[config.mk]
export PLATFORM = ihp-sg13g2
export DESIGN_NAME = ptch_pid_ctrl
export DESIGN_NICKNAME = d
export VERILOG_FILES = /design/src/rtl/balance_pkg.sv /design/src/rtl/pid_dterm_q.sv /design/src/rtl/ptch_pid_ctrl.sv
export SDC_FILE = /design/constraint.sdc
export NUM_CORES = 1
export LEC_CHECK = 0
export ABC_CLOCK_PERIOD_IN_PS = 5100
export BUFFER_PORTS_ARGS = -buffer_cell sg13g2_buf_2
export CAP_MARGIN = 20
export CORE_AREA = 35 35 248 251
export DETAILED_ROUTE_END_ITERATION = 8
export DIE_AREA = 0 0 283 286
export GPL_ROUTABILITY_DRIVEN = 0
export PLACE_DENSITY = 0.5
export SYNTH_ARGS = -nofsm -noshare
export SYNTH_HDL_FRONTEND = slang
export SYNTH_SLANG_ARGS = --single-unit
[constraint.sdc]
create_clock -name clk -period 5.1 [get_ports clk]
set_input_delay 0.255 -clock clk [delete_from_list [all_inputs] [get_ports clk]]
set_output_delay 0.255 -clock clk [all_outputs]
set_load 0.01 [all_outputs]
[src/rtl/balance_pkg.sv]
// Shared widths, limits and saturation helper for the balance controller.
// Imported by the PID stage and its derivative queue.
package balance_pkg;

    localparam int ERR_W        = 10;
    localparam int INT_W        = 18;
    localparam int SPD_W        = 12;
    localparam int DSAT_W       = 7;
    localparam int TOO_FAST_LIM = 1536;

    typedef logic signed [SPD_W-1:0] spd_t;

    function automatic logic signed [31:0] sat_signed(
        input logic signed [31:0] value,
        input int                 width
    );
        logic signed [31:0] hi;
        logic signed [31:0] lo;
        hi = (32'sd1 <<< (width - 1)) - 32'sd1;
        lo = -hi - 32'sd1;
        if (value > hi) return hi;
        if (value < lo) return lo;
        return value;
    endfunction

endpackage

[src/rtl/pid_dterm_q.sv]
// Derivative term: history of past errors, saturated difference
// against the oldest entry, scaled by the derivative gain.
module pid_dterm_q
    import balance_pkg::*;
#(
    parameter int D_COEFF = 6,
    parameter int D_DEPTH = 2
) (
    input  logic                    clk,
    input  logic                    rst,
    input  logic                    en,
    input  logic signed [ERR_W-1:0] err,
    output spd_t                    dterm
);

    logic signed [ERR_W-1:0] q [D_DEPTH];
    logic signed [31:0]      diff;
    logic signed [DSAT_W-1:0] dsat;

    always_ff @(posedge clk) begin
        if (rst) begin
            for (int i = 0; i < D_DEPTH; i++) q[i] <= '0;
        end else if (en) begin
            q[0] <= err;
            for (int i = 1; i < D_DEPTH; i++) q[i] <= q[i-1];
        end
    end

    always_comb begin
        diff  = 32'(err) - 32'(q[D_DEPTH-1]);
        dsat  = DSAT_W'(sat_signed(diff, DSAT_W));
        dterm = SPD_W'(32'(dsat) * D_COEFF);
    end

endmodule

[src/rtl/ptch_pid_ctrl.sv]
// Balance PID stage: pitch in, saturated left/right wheel speeds out.
// Two-stage pipeline, one sample per vld, no backpressure.
module ptch_pid_ctrl
    import balance_pkg::*;
#(
    parameter int P_COEFF  = 14,
    parameter int D_COEFF  = 6,
    parameter int D_DEPTH  = 2,
    parameter int FAST_SIM = 0
) (
    input  logic               clk,
    input  logic               rst,
    input  logic               vld,
    input  logic signed [15:0] ptch,
    input  logic               rider_off,
    input  logic               en_steer,
    input  logic signed [11:0] ld_cell_diff,
    output spd_t               lft_spd,
    output spd_t               rght_spd,
    output logic               spd_vld,
    output logic               too_fast
);

    logic signed [ERR_W-1:0] s1_err;
    logic                    s1_vld;
    logic signed [INT_W-1:0] integrator;

    spd_t               d_term;
    spd_t               i_term;
    logic signed [15:0] p_term;
    logic signed [15:0] pid;
    logic signed [15:0] steer;
    logic signed [15:0] lsum;
    logic signed [15:0] rsum;
    logic signed [INT_W-1:0] int_sum;
    logic               int_ovf;
    spd_t               lft_nxt;
    spd_t               rght_nxt;
    logic               fast_nxt;

    pid_dterm_q #(
        .D_COEFF (D_COEFF),
        .D_DEPTH (D_DEPTH)
    ) u_dterm (
        .clk   (clk),
        .rst   (rst),
        .en    (s1_vld),
        .err   (s1_err),
        .dterm (d_term)
    );

    always_comb begin
        p_term = 16'(32'(s1_err) * P_COEFF);
        i_term = (FAST_SIM != 0)
               ? SPD_W'(sat_signed(32'(integrator) >>> 1, SPD_W))
               : $signed(integrator[INT_W-1:INT_W-SPD_W]);
        pid    = p_term + 16'(i_term) + 16'(d_term);
        steer  = en_steer ? 16'(ld_cell_diff >>> 3) : 16'sd0;
        lsum   = pid + steer;
        rsum   = pid - steer;
        lft_nxt  = SPD_W'(sat_signed(32'(lsum), SPD_W));
        rght_nxt = SPD_W'(sat_signed(32'(rsum), SPD_W));
        fast_nxt = (32'(lsum) > TOO_FAST_LIM) || (32'(rsum) > TOO_FAST_LIM);
        // Same-sign operands giving an opposite-sign sum means wrap: hold instead
        int_sum = integrator + INT_W'(s1_err);
        int_ovf = (integrator[INT_W-1] == s1_err[ERR_W-1]) &&
                  (int_sum[INT_W-1] != integrator[INT_W-1]);
    end

    always_ff @(posedge clk) begin
        if (rst) begin
            s1_err     <= '0;
            s1_vld     <= 1'b0;
            integrator <= '0;
            lft_spd    <= '0;
            rght_spd   <= '0;
            spd_vld    <= 1'b0;
            too_fast   <= 1'b0;
        end else begin
            s1_vld  <= vld;
            spd_vld <= s1_vld;
            if (vld) s1_err <= ERR_W'(sat_signed(32'(ptch), ERR_W));
            if (rider_off) integrator <= '0;
            else if (s1_vld && !int_ovf) integrator <= int_sum;
            if (s1_vld) begin
                if (rider_off) begin
                    lft_spd  <= '0;
                    rght_spd <= '0;
                    too_fast <= 1'b0;
                end else begin
                    lft_spd  <= lft_nxt;
                    rght_spd <= rght_nxt;
                    too_fast <= fast_nxt;
                end
            end
        end
    end

endmodule

==> out/metrics.yaml, run 1 <==
status: "finished with violations"
failed_checks: "max-fanout violations"
first_pass_iters: 5
crit_required_ps: 5270
finalHoldViolCount: 0
dp_hpwl_um: 30010
via_per_inst: 6.264
crit_type: "reg -> reg"
diodes: 0
port_buffers: 55
crit_slowest_cell: "a221oi_1"
clock-sinks: 75
clockBufferDepth: 2
drive_gt1_share_pct: 7.373
area_delta_synth_final_pct: 12.84
worst_slew_pin_slew_ps: 364.6
slew_violations: 0
wl_per_cell_um: 24.81
worstPathArrival_ps: 4910
htreeDepth: 4
fin_nets: 1522
track_usage_pct: 5.920
worstSetupEndpointType: "flip-flop"
p_total_mw: 2.362
finClkSkew_ps: 3.437
start_util_pct: 34.76
max_freq_mhz: 210.9
synth_seq_cells: 75
finalSetupViolCount: 0
relSlewSlack_pct: 85.46
row_count: 56
final.min_clock_period_ps: 4743
worst_path_largest_cell_delay_ps: 280
drtIter0Drc: 401
ctsHoldBuffers: 0
synth_area_per_cell_um2: 11.99
antenna_found_initial: 0
grt_pass1_vias: 9039
drv_cap: 0
vias: 9346
power_density_mw_per_mm2: 133.8
drt_wl_total_um: 37010
yosysWarnings: 1
cp-start-kind: "flip-flop"
period_share_pct: 92.99
cts_tree: "done"
clk_pin_slew_worst_paths_ps: 30
die_w_um: 283
syn-instance-count: 1305
dieArea_mm2: 0.08094
die_y_um: 286
num_tap_cells: 0
root_buffer: "buf_8"
final.setup.tns_ps: 0
global_route.overflow_total: 0
grt_max_degree: 17
yosysUniqueCellTypes: 37
clkLatencyLatePin_ps: 300
placeableCoreArea_mm2: 0.04501
drv_fanout: 1
synth_seq_area_share_pct: 23.49
grt_pass1_wl_um: 57380
ant_nets: 0
holdCritPathClass: "in -> reg"
peakVddDrop_v: 0.003624
remaining_drc_errors: 0
syn_area_mm2: 0.01565
path_max_fanout: 7
synth_flop_cell: "dfrbpq_1"
p_leak_nw: 1755
io_pins: 59
cts-buffers-inserted: 17
## layout by cell type, fill, tap and decap left out, drive strengths merged
cell	n
inv	47
nor2	148
a221oi	36
or3	4
xor2	35
nor3	32
a22oi	39
or2	19
a21oi	105
mux2	18
and3	13
o21ai	111
nand4	26
buf	233
mux4	1
tiehi	75
nand2	151
or4	8
nor4	19
nand3	64
and2	33
dfrbpq	75
xnor2	85
a21o	32
nor2b	27
nand2b	35
and4	13
nand3b	8
## worst max-delay path, delay by kind of cell (launching register included)
family / cells / cell delay [ps]
simple gates: 8 / 1220
compound gates: 9 / 1190
xor+xnor: 5 / 950
buf+inv: 7 / 930
flops: 1 / 200
mux: 1 / 120
## path summary, 6_finish.rpt
kind | from | to | slack, ps | cells after the start
max | s1_err[1]$_SDFFE_PP0P_ | lft_spd[2]$_SDFFE_PP0P_ | 360 | 30
min | ptch[15] | s1_err[9]$_SDFFE_PP0P_ | 160 | 3
max reg2reg | s1_err[1]$_SDFFE_PP0P_ | lft_spd[2]$_SDFFE_PP0P_ | 360 | 30
min reg2reg | rght_spd[9]$_SDFFE_PP0P_ | rght_spd[9]$_SDFFE_PP0P_ | 280 | 2
## sequential cells by signal, indices dropped and copies added, names as in the netlist
signal and flops:
rght_spd 12, u_dterm.q 20, integrator 18, s1_vld 1
s1_err 10, spd_vld 1, lft_spd 12, too_fast 1
## metrics by stage
step | util, % | cells | setup slack (ps) | hold WS, ps | area (um^2)
floorplan | - | 1379 | 618.9 | 278.8 | 16180
global placement | 36.65 | 1430 | 161.3 | 273.4 | 16500
detailed placement | 36.65 | 1430 | 73.45 | 275.0 | 16500
CTS | 38.38 | 1452 | 55.58 | 138.1 | 17270
global route | 39.22 | 1492 | -39.09 | 141.8 | 17650
finish | 39.22 | 1492 | 357.5 | 155.4 | 17650
## logic make-up after synthesis
family | after synthesis | share of synthesized area, %
multiplexers | 19 | 2.343
AND/OR/NAND/NOR | 600 | 33.47
XOR/XNOR | 120 | 11.13
flip-flops | 75 | 23.49
buffers and inverters | 167 | 8.281
other | 1 | 0.04639
AO/OA/AOI/OAI | 323 | 21.24
## timing repair
action                                  4_1_cts  5_1_grt
endpoints found under the setup margin        0       23
resized for setup                             0       17
setup buffers                                 0       40
## synth_stat cells (33+ instances only)
library cell | instances | area share [%]
nand2b_1 | 35 | 2.0
xnor2_1 | 85 | 7.9
nand2_1 | 151 | 7.0
buf_1 | 88 | 4.1
a22oi_1 | 39 | 2.7
and2_1 | 33 | 1.9
nor2_1 | 148 | 6.9
o21ai_1 | 111 | 6.4
a221oi_1 | 36 | 3.3
xor2_1 | 35 | 3.2
inv_1 | 41 | 1.4
dfrbpq_1 | 75 | 23
a21oi_1 | 103 | 6.0
nand3_1 | 64 | 3.7
## layout make-up
type	instances	area, um^2
Fill cell	3025	27360
Inverter	42	230.4
Timing Repair Buffer	216	1722
Tie cell	75	544.3
Multi-Input combinational cell	1062	10710
Sequential cell	75	3674
Clock buffer	17	749.3
Clock inverter	5	27.22
## layer usage
layer | routed length [um] | GRT usage (%)
Metal3 | 16970 | 9.846
Metal2 | 19040 | 14.23
Metal4 | 1000 | 0.03681
Metal5 | 0 | 0
## report_power, final
part	total (mW)	switching [mW]	internal (mW)
clock network	0.699	0.226	0.472
registers	0.850	0.0124	0.838
logic	0.813	0.492	0.321
total	2.36	0.730	1.63
(Power assumes the default switching activity.)
==> inputs of run 2 (changes only) <==
- CELL_PAD_IN_SITES_DETAIL_PLACEMENT: unset -> 1
- CELL_PAD_IN_SITES_GLOBAL_PLACEMENT: unset -> 1
- PLACE_DENSITY: 0.5 -> 0.62
==> run 2 against run 1 <==
Compared with the run above:
- the flow still finishes with violations (max-fanout violations)
- clock skew increased by 2.0 ps
- sequential power about the same
- clock power about the same
- hold slack got worse by 5.6 ps
- combinational power increased by 2.6%
- sequential cell count unchanged
- first-iteration DRC count increased by 5.5%
- register-to-register slack got worse by 120 ps
- fmax decreased by 2.5%
- die area unchanged
- largest cell class unchanged
- largest power group unchanged
==> out/metrics.yaml, run 2 (synthesis gave the netlist of run 1 again) <==
worstSetupEndpointType: "flip-flop"  # unchanged
num_tap_cells: 0  # unchanged
final_cell_mix: "nand2_1, nor2_1, buf_1, o21ai_1, a21oi_1"  # unchanged
holdCritPathClass: "in -> reg"  # unchanged
slew_violations: 0  # unchanged
cts-buffers-inserted: 17  # unchanged
largest_register_ffs: 20  # unchanged
drt_wl_total_um: 39230  # was 37,010 um
p_leak_nw: 1628  # was 1755 nW
area_delta_synth_final_pct: 12.80  # was 12.84%
relSlewSlack_pct: 85.07  # was 85.46%
failed_checks: "max-fanout violations"  # unchanged
path_common_cell: "a221oi_1"
top_register: "u_dterm.q"  # unchanged
vias: 9229  # was 9,346
grt_pass1_vias: 9358  # was 9,039
r2r_slack_ps: 240  # was 360 ps
power_density_mw_per_mm2: 135.0  # was 133.8 mW/mm^2
clk_pin_slew_worst_paths_ps: 30  # about the same
worstPathArrival_ps: 5040  # was 4910 ps
global_route.overflow_total: 0  # unchanged
port_buffers: 55  # unchanged
drive_gt1_share_pct: 7.234  # was 7.373%
grt_max_degree: 17  # unchanged
finalSetupViolCount: 0  # unchanged
die_y_um: 286  # unchanged
finalHoldViolCount: 0  # unchanged
cp_num_buf_inv: 9  # was 7
clock-sinks: 75  # unchanged
first_pass_iters: 5  # unchanged
crit_required_ps: 5270  # about the same
crit_start: "s1_err[1]$_SDFFE_PP0P_"  # unchanged
status: "finished with violations"  # unchanged
layout_commonest_cell: "nand2_1"  # unchanged
crit_cells: 32  # was 30
drv_fanout: 1  # unchanged
drtIter0Drc: 423  # was 401
dp_hpwl_um: 31900  # was 30,010 um
placeableCoreArea_mm2: 0.04501  # unchanged
clkLatencyLatePin_ps: 300  # about the same
row_count: 56  # unchanged
diodes: 0  # unchanged
worst_slew_pin_slew_ps: 374.4  # was 364.6 ps
period_share_pct: 95.36  # was 92.99%
peakVddDrop_v: 0.002705  # was 0.003624 V
wl_per_cell_um: 26.27  # was 24.81 um
track_usage_pct: 6.227  # was 5.920%
clockBufferDepth: 2  # unchanged
grt_pass1_wl_um: 60430  # was 57,380 um
min_path_cells: 3  # unchanged
root_buffer: "buf_8"  # unchanged
crit_family: "compound AO/OA/AOI/OAI gates"  # was simple AND/OR/NAND/NOR gates
r2r_cells: 32  # was 30
top_regs: "u_dterm.q: 20 flops, integrator: 18 flops"  # unchanged
die_w_um: 283  # unchanged
remaining_drc_errors: 0  # unchanged
cts_tree: "done"  # unchanged
via_per_inst: 6.182  # was 6.264
nFillCells: 3470  # was 3,025
htreeDepth: 4  # unchanged
r2r-start: "s1_err[1]$_SDFFE_PP0P_"  # unchanged
path_max_fanout: 7  # unchanged
start_util_pct: 34.76  # unchanged
final.min_clock_period_ps: 4863  # was 4743 ps
max_freq_mhz: 205.6  # was 210.9 MHz
ant_nets: 0  # unchanged
setup.worst_path.end: "lft_spd[2]$_SDFFE_PP0P_"  # unchanged
r2r-end: "lft_spd[2]$_SDFFE_PP0P_"  # unchanged
worst_path_largest_cell_delay_ps: 230  # was 280 ps
io_pins: 59  # unchanged
finClkSkew_ps: 5.426  # was 3.437 ps
crit_type: "reg -> reg"  # unchanged
crit_slowest_cell: "dfrbpq_2"  # was a221oi_1
dieArea_mm2: 0.08094  # unchanged
utilization_pct: 39.21  # was 39.22%
fin_nets: 1523  # was 1,522
antenna_found_initial: 0  # unchanged
drv_cap: 0  # unchanged
cp-start-kind: "flip-flop"  # unchanged
final.setup.tns_ps: 0  # unchanged
## run 2: worst reg2reg max path: cells and delay by family, from the launching register on
kind | cells | stage delay (ps)
AND/OR/NAND/NOR | 9 | 1340
AO/OA/AOI/OAI | 10 | 1390
buffers and inverters | 9 | 1230
XOR/XNOR | 3 | 420
flip-flops | 1 | 230
multiplexers | 1 | 130
## run 2: per-stage QoR
step	cells	power (mW)	hold WS, ps	cell area, um^2	setup WS, ps
CTS	1449	2.365	115.9	17260	27.02
finish	1493	2.382	149.8	17650	236.8
detailed placement	1427	1.653	276.8	16480	-5.508
floorplan	1379	1.463	278.8	16180	618.9
global route	1493	2.527	125.2	17650	-111.5
global placement	1427	1.640	272.4	16480	107.4
## run 2: where the power goes
| part | switching, mW | total [mW] | internal (mW) |
|---|---|---|---|
| clock network | 0.223 | 0.697 | 0.472 |
| registers | 0.0132 | 0.851 | 0.838 |
| logic | 0.505 | 0.834 | 0.329 |
## run 2: worst min path at each step
stage                                              from                        endpoint  slack, ps
final                                          ptch[15]          s1_err[9]$_SDFFE_PP0P_        150
after global routing                                vld               s1_vld$_SDFF_PP0_        130
after CTS                                      ptch[15]          s1_err[9]$_SDFFE_PP0P_        120
after detailed placement       rght_spd[0]$_SDFFE_PP0P_        rght_spd[0]$_SDFFE_PP0P_        280
after global placement        rght_spd[10]$_SDFFE_PP0P_       rght_spd[10]$_SDFFE_PP0P_        270
after floorplan           u_dterm.q[0][0]$_SDFFCE_PN0P_  u_dterm.q[0][10]$_SDFFCE_PN0P_        280
## run 2: area by class of cell
| class | count | area, um^2 | share of cell area [%] |
|---|---|---|---|
| timing repair buffer | 217 | 1722 | 9.756 |
| clock inverter | 5 | 27.22 | 0.1542 |
| sequential | 75 | 3678 | 20.84 |
| tie | 75 | 544.3 | 3.084 |
| inverter | 42 | 230.4 | 1.306 |
| clock buffer | 17 | 749.3 | 4.246 |
| multi-input combinational | 1062 | 10700 | 60.61 |
## run 2: what timing repair did
action                     CTS  global route
hold buffers                 0             0
resized for setup            1            15
setup buffers                0            44
setup endpoints to repair    7            23
pin swaps                    0            23
## run 2: layer usage
layer | vias to the layer above | wire length (um) | GRT usage [%]
Metal5 | - | 0 | 0
Metal1 | 4863 | - | -
Metal2 | 4244 | 21750 | 15.89
Metal3 | 122 | 16720 | 9.655
Metal4 | 0 | 749 | 0
==> inputs of run 3 (changes only) <==
- CORE_AREA: 35 35 248 251 -> 35 35 244 247
- DIE_AREA: 0 0 283 286 -> 0 0 279 282
- SYNTH_HIERARCHICAL: unset -> 1
==> run 3 against run 2 <==
Compared with the run above:
- the flow still finishes with violations (max-fanout violations)
- die area is 2.8% lower
- clock power is 0.9% lower
- clock-buffer cell count unchanged
- fmax grew 2.0%
- global-route usage shrank 0.28 points
- routed wire length fell by 7.7%
- sequential power is essentially flat
- hold slack worse by 1.6 ps
- first-iteration DRC count is 11% higher
- critical path depth stayed put
- register-to-register slack better by 96 ps
==> out/metrics.yaml, run 3 <==
htreeDepth: 4  # unchanged
cts_tree: "done"  # unchanged
first_pass_iters: 4  # was 5
fin_nets: 1431  # was 1,523
finClkSkew_ps: 7.352  # was 5.426 ps
antenna_found_initial: 0  # unchanged
max_freq_mhz: 209.8  # was 205.6 MHz
global_route.overflow_total: 0  # unchanged
slew_violations: 0  # unchanged
relSlewSlack_pct: 80.13  # was 85.07%
root_buffer: "buf_8"  # unchanged
peakVddDrop_v: 0.004364  # was 0.002705 V
synth_area_per_cell_um2: 12.25  # was 11.99 um^2
path_max_fanout: 7  # unchanged
ant_nets: 0  # unchanged
worst_path_largest_cell_delay_ps: 250  # was 230 ps
row_count: 55  # was 56
drive_gt1_share_pct: 7.566  # was 7.234%
drv_fanout: 1  # unchanged
port_buffers: 55  # unchanged
remaining_drc_errors: 0  # unchanged
p_leak_nw: 1575  # was 1628 nW
clk_pin_slew_worst_paths_ps: 30  # about the same
num_tap_cells: 0  # unchanged
cp-start-kind: "flip-flop"  # unchanged
top_register: "u_dterm/q"  # was u_dterm.q
path_common_cell: "o21ai_1"  # was a221oi_1
yosysWarnings: 4  # was 1
switching_share_pct: 30.84  # was 31.14%
synth.most_common_cell: "nor2_1"  # was nand2_1
yosysUniqueCellTypes: 39  # was 37
final.setup.tns_ps: 0  # unchanged
synth_common_cells: "nor2_1, a21oi_1, nand2_1"  # was nand2_1, nor2_1, o21ai_1
grt_pass1_wl_um: 56220  # was 60,430 um
drv_cap: 0  # unchanged
synth_top_area_share_pct: 24.40  # was 23.49%
via_per_inst: 6.245  # was 6.182
largest_register_ffs: 20  # unchanged
syn-instance-count: 1229  # was 1,305
start_util_pct: 34.69  # was 34.76%
utilization_pct: 39.18  # was 39.21%
synth_area_leaders: "dfrbpq_1, xnor2_1, a21oi_1, o21ai_1, nor2_1"  # was dfrbpq_1, xnor2_1, nand2_1, nor2_1, o21ai_1
vias: 8749  # was 9,229
cts-buffers-inserted: 17  # unchanged
drtIter0Drc: 468  # was 423
synth_largest_area_cell: "dfrbpq_1"  # unchanged
final_cell_mix: "nor2_1, a21oi_1, buf_1, nand2_1, o21ai_1"  # was nand2_1, nor2_1, buf_1, o21ai_1, a21oi_1
die_y_um: 282  # was 286 um
grt_pass1_vias: 8822  # was 9,358
worst_slew_pin_slew_ps: 498.3  # was 374.4 ps
switching_power_mw: 0.7323  # was 0.7418 mW
holdCritPathClass: "in -> reg"  # unchanged
finalHoldViolCount: 0  # unchanged
crit_type: "reg -> reg"  # unchanged
syn_area_mm2: 0.01506  # was 0.01565 mm^2
finalSetupViolCount: 0  # unchanged
worstSetupEndpointType: "flip-flop"  # unchanged
clock-sinks: 75  # unchanged
drt_wl_total_um: 36190  # was 39,230 um
grt_max_degree: 17  # unchanged
io_pins: 59  # unchanged
failed_checks: "max-fanout violations"  # unchanged
clockBufferDepth: 2  # unchanged
status: "finished with violations"  # unchanged
clock_power_share_pct: 29.1  # was 29.3%
clkLatencyLatePin_ps: 300  # about the same
crit_required_ps: 5290  # was 5270 ps
synth_seq_area_share_pct: 24.40  # was 23.49%
worstPathArrival_ps: 4950  # was 5040 ps
power_frac_comb_pct: 35.2  # was 35.0%
synth_seq_cells: 75  # unchanged
area_delta_synth_final_pct: 12.93  # was 12.80%
crit_slowest_cell: "and3_2"  # was dfrbpq_2
power_density_mw_per_mm2: 139.6  # was 135.0 mW/mm^2
top_regs: "u_dterm/q: 20 flops, integrator: 18 flops"  # was u_dterm.q: 20 flops, integrator: 18 flops
track_usage_pct: 5.943  # was 6.227%
layout_commonest_cell: "nor2_1"  # was nand2_1
wl_per_cell_um: 25.83  # was 26.27 um
share_seq_of_total_power_pct: 35.7  # about the same
period_share_pct: 93.48  # was 95.36%
die_w_um: 279  # was 283 um
placeableCoreArea_mm2: 0.04341  # was 0.04501 mm^2
dieArea_mm2: 0.07868  # was 0.08094 mm^2
internal-power_mw: 1.641  # was 1.639 mW
dp_hpwl_um: 29440  # was 31,900 um
final.min_clock_period_ps: 4767  # was 4863 ps
diodes: 0  # unchanged
synth_flop_cell: "dfrbpq_1"  # unchanged
==> run 3: worst paths after layout <==
path | start | to | slack (ps) | cells past startpoint
setup / recovery | u_dterm/q[0][10]$_SDFFCE_PN0P_ | lft_spd[2]$_SDFFE_PP0P_ | 330 | 32
hold reg to reg | rght_spd[8]$_SDFFE_PP0P_ | rght_spd[8]$_SDFFE_PP0P_ | 290 | 2
setup reg to reg | u_dterm/q[0][10]$_SDFFCE_PN0P_ | lft_spd[2]$_SDFFE_PP0P_ | 330 | 32
hold / removal | ptch[15] | s1_err[9]$_SDFFE_PP0P_ | 150 | 3
==> run 3: logic make-up after synthesis <==
logic type | Yosys count | share of synthesized area, %
mux | 14 | 1.735
compound gates | 299 | 20.08
simple gates | 586 | 35.38
buf+inv | 131 | 6.603
xor+xnor | 121 | 11.66
flops | 75 | 24.40
other cells | 3 | 0.1446
==> run 3: cell type report <==
| class | instances | area, um^2 |
|---|---|---|
| inverters | 31 | 170.6 |
| clock inverters | 5 | 27.22 |
| clock buffers | 17 | 749.3 |
| multi-input cells | 1020 | 10410 |
| tie cells | 76 | 551.6 |
| flip-flops and latches | 75 | 3674 |
| repair buffers | 177 | 1422 |
| fillers | 3327 | 26400 |
==> run 3: power by group through the flow <==
stage / combinational (mW) / clock [mW] / sequential (mW)
3_5_place_dp: 0.814 / 0 / 0.856
5_1_grt: 0.938 / 0.730 / 0.850
4_1_cts: 0.817 / 0.706 / 0.849
3_3_place_gp: 0.801 / 0 / 0.855
2_1_floorplan: 0.622 / 0 / 0.855
6_report: 0.836 / 0.691 / 0.848
==> run 3: stage by stage <==
| stage | power (mW) | setup slack [ps] | hold slack [ps] | std cells | area [um^2] |
|---|---|---|---|---|---|
| after global routing | 2.518 | -65.45 | 144.5 | 1401 | 17010 |
| after detailed placement | 1.670 | 82.61 | 280.4 | 1351 | 15950 |
| final | 2.375 | 332.5 | 148.2 | 1401 | 17010 |
| after global placement | 1.656 | 161.8 | 278.7 | 1351 | 15950 |
| after CTS | 2.372 | 62.72 | 134.4 | 1373 | 16720 |
| after floorplan | 1.477 | 610.0 | 273.5 | 1302 | 15590 |
==> run 3: layer usage <==
metal   GRT usage [%]  routed length, um  vias to the layer above
Metal4              0                733                        0
Metal3          9.758              16140                      112
Metal2          14.42              19320                     4049
Metal5              0                  0                        -
Metal1              -                  -                     4588
==> run 3: worst max-delay path: cells and delay by family (launching register included) <==
kind | cells | cell delay [ps]
and+or+nand+nor | 12 | 1680
AOI/OAI and AO/OA | 10 | 1370
xor gates and xnor gates | 3 | 480
buffers and inverters | 6 | 690
DFF | 1 | 220
muxes | 1 | 220
==> run 3: repair_timing <==
action                                  4_1_cts  5_1_grt
resized for setup                             0        9
setup buffers                                 0       28
endpoints found under the setup margin        0       24
hold buffers                                  0        0
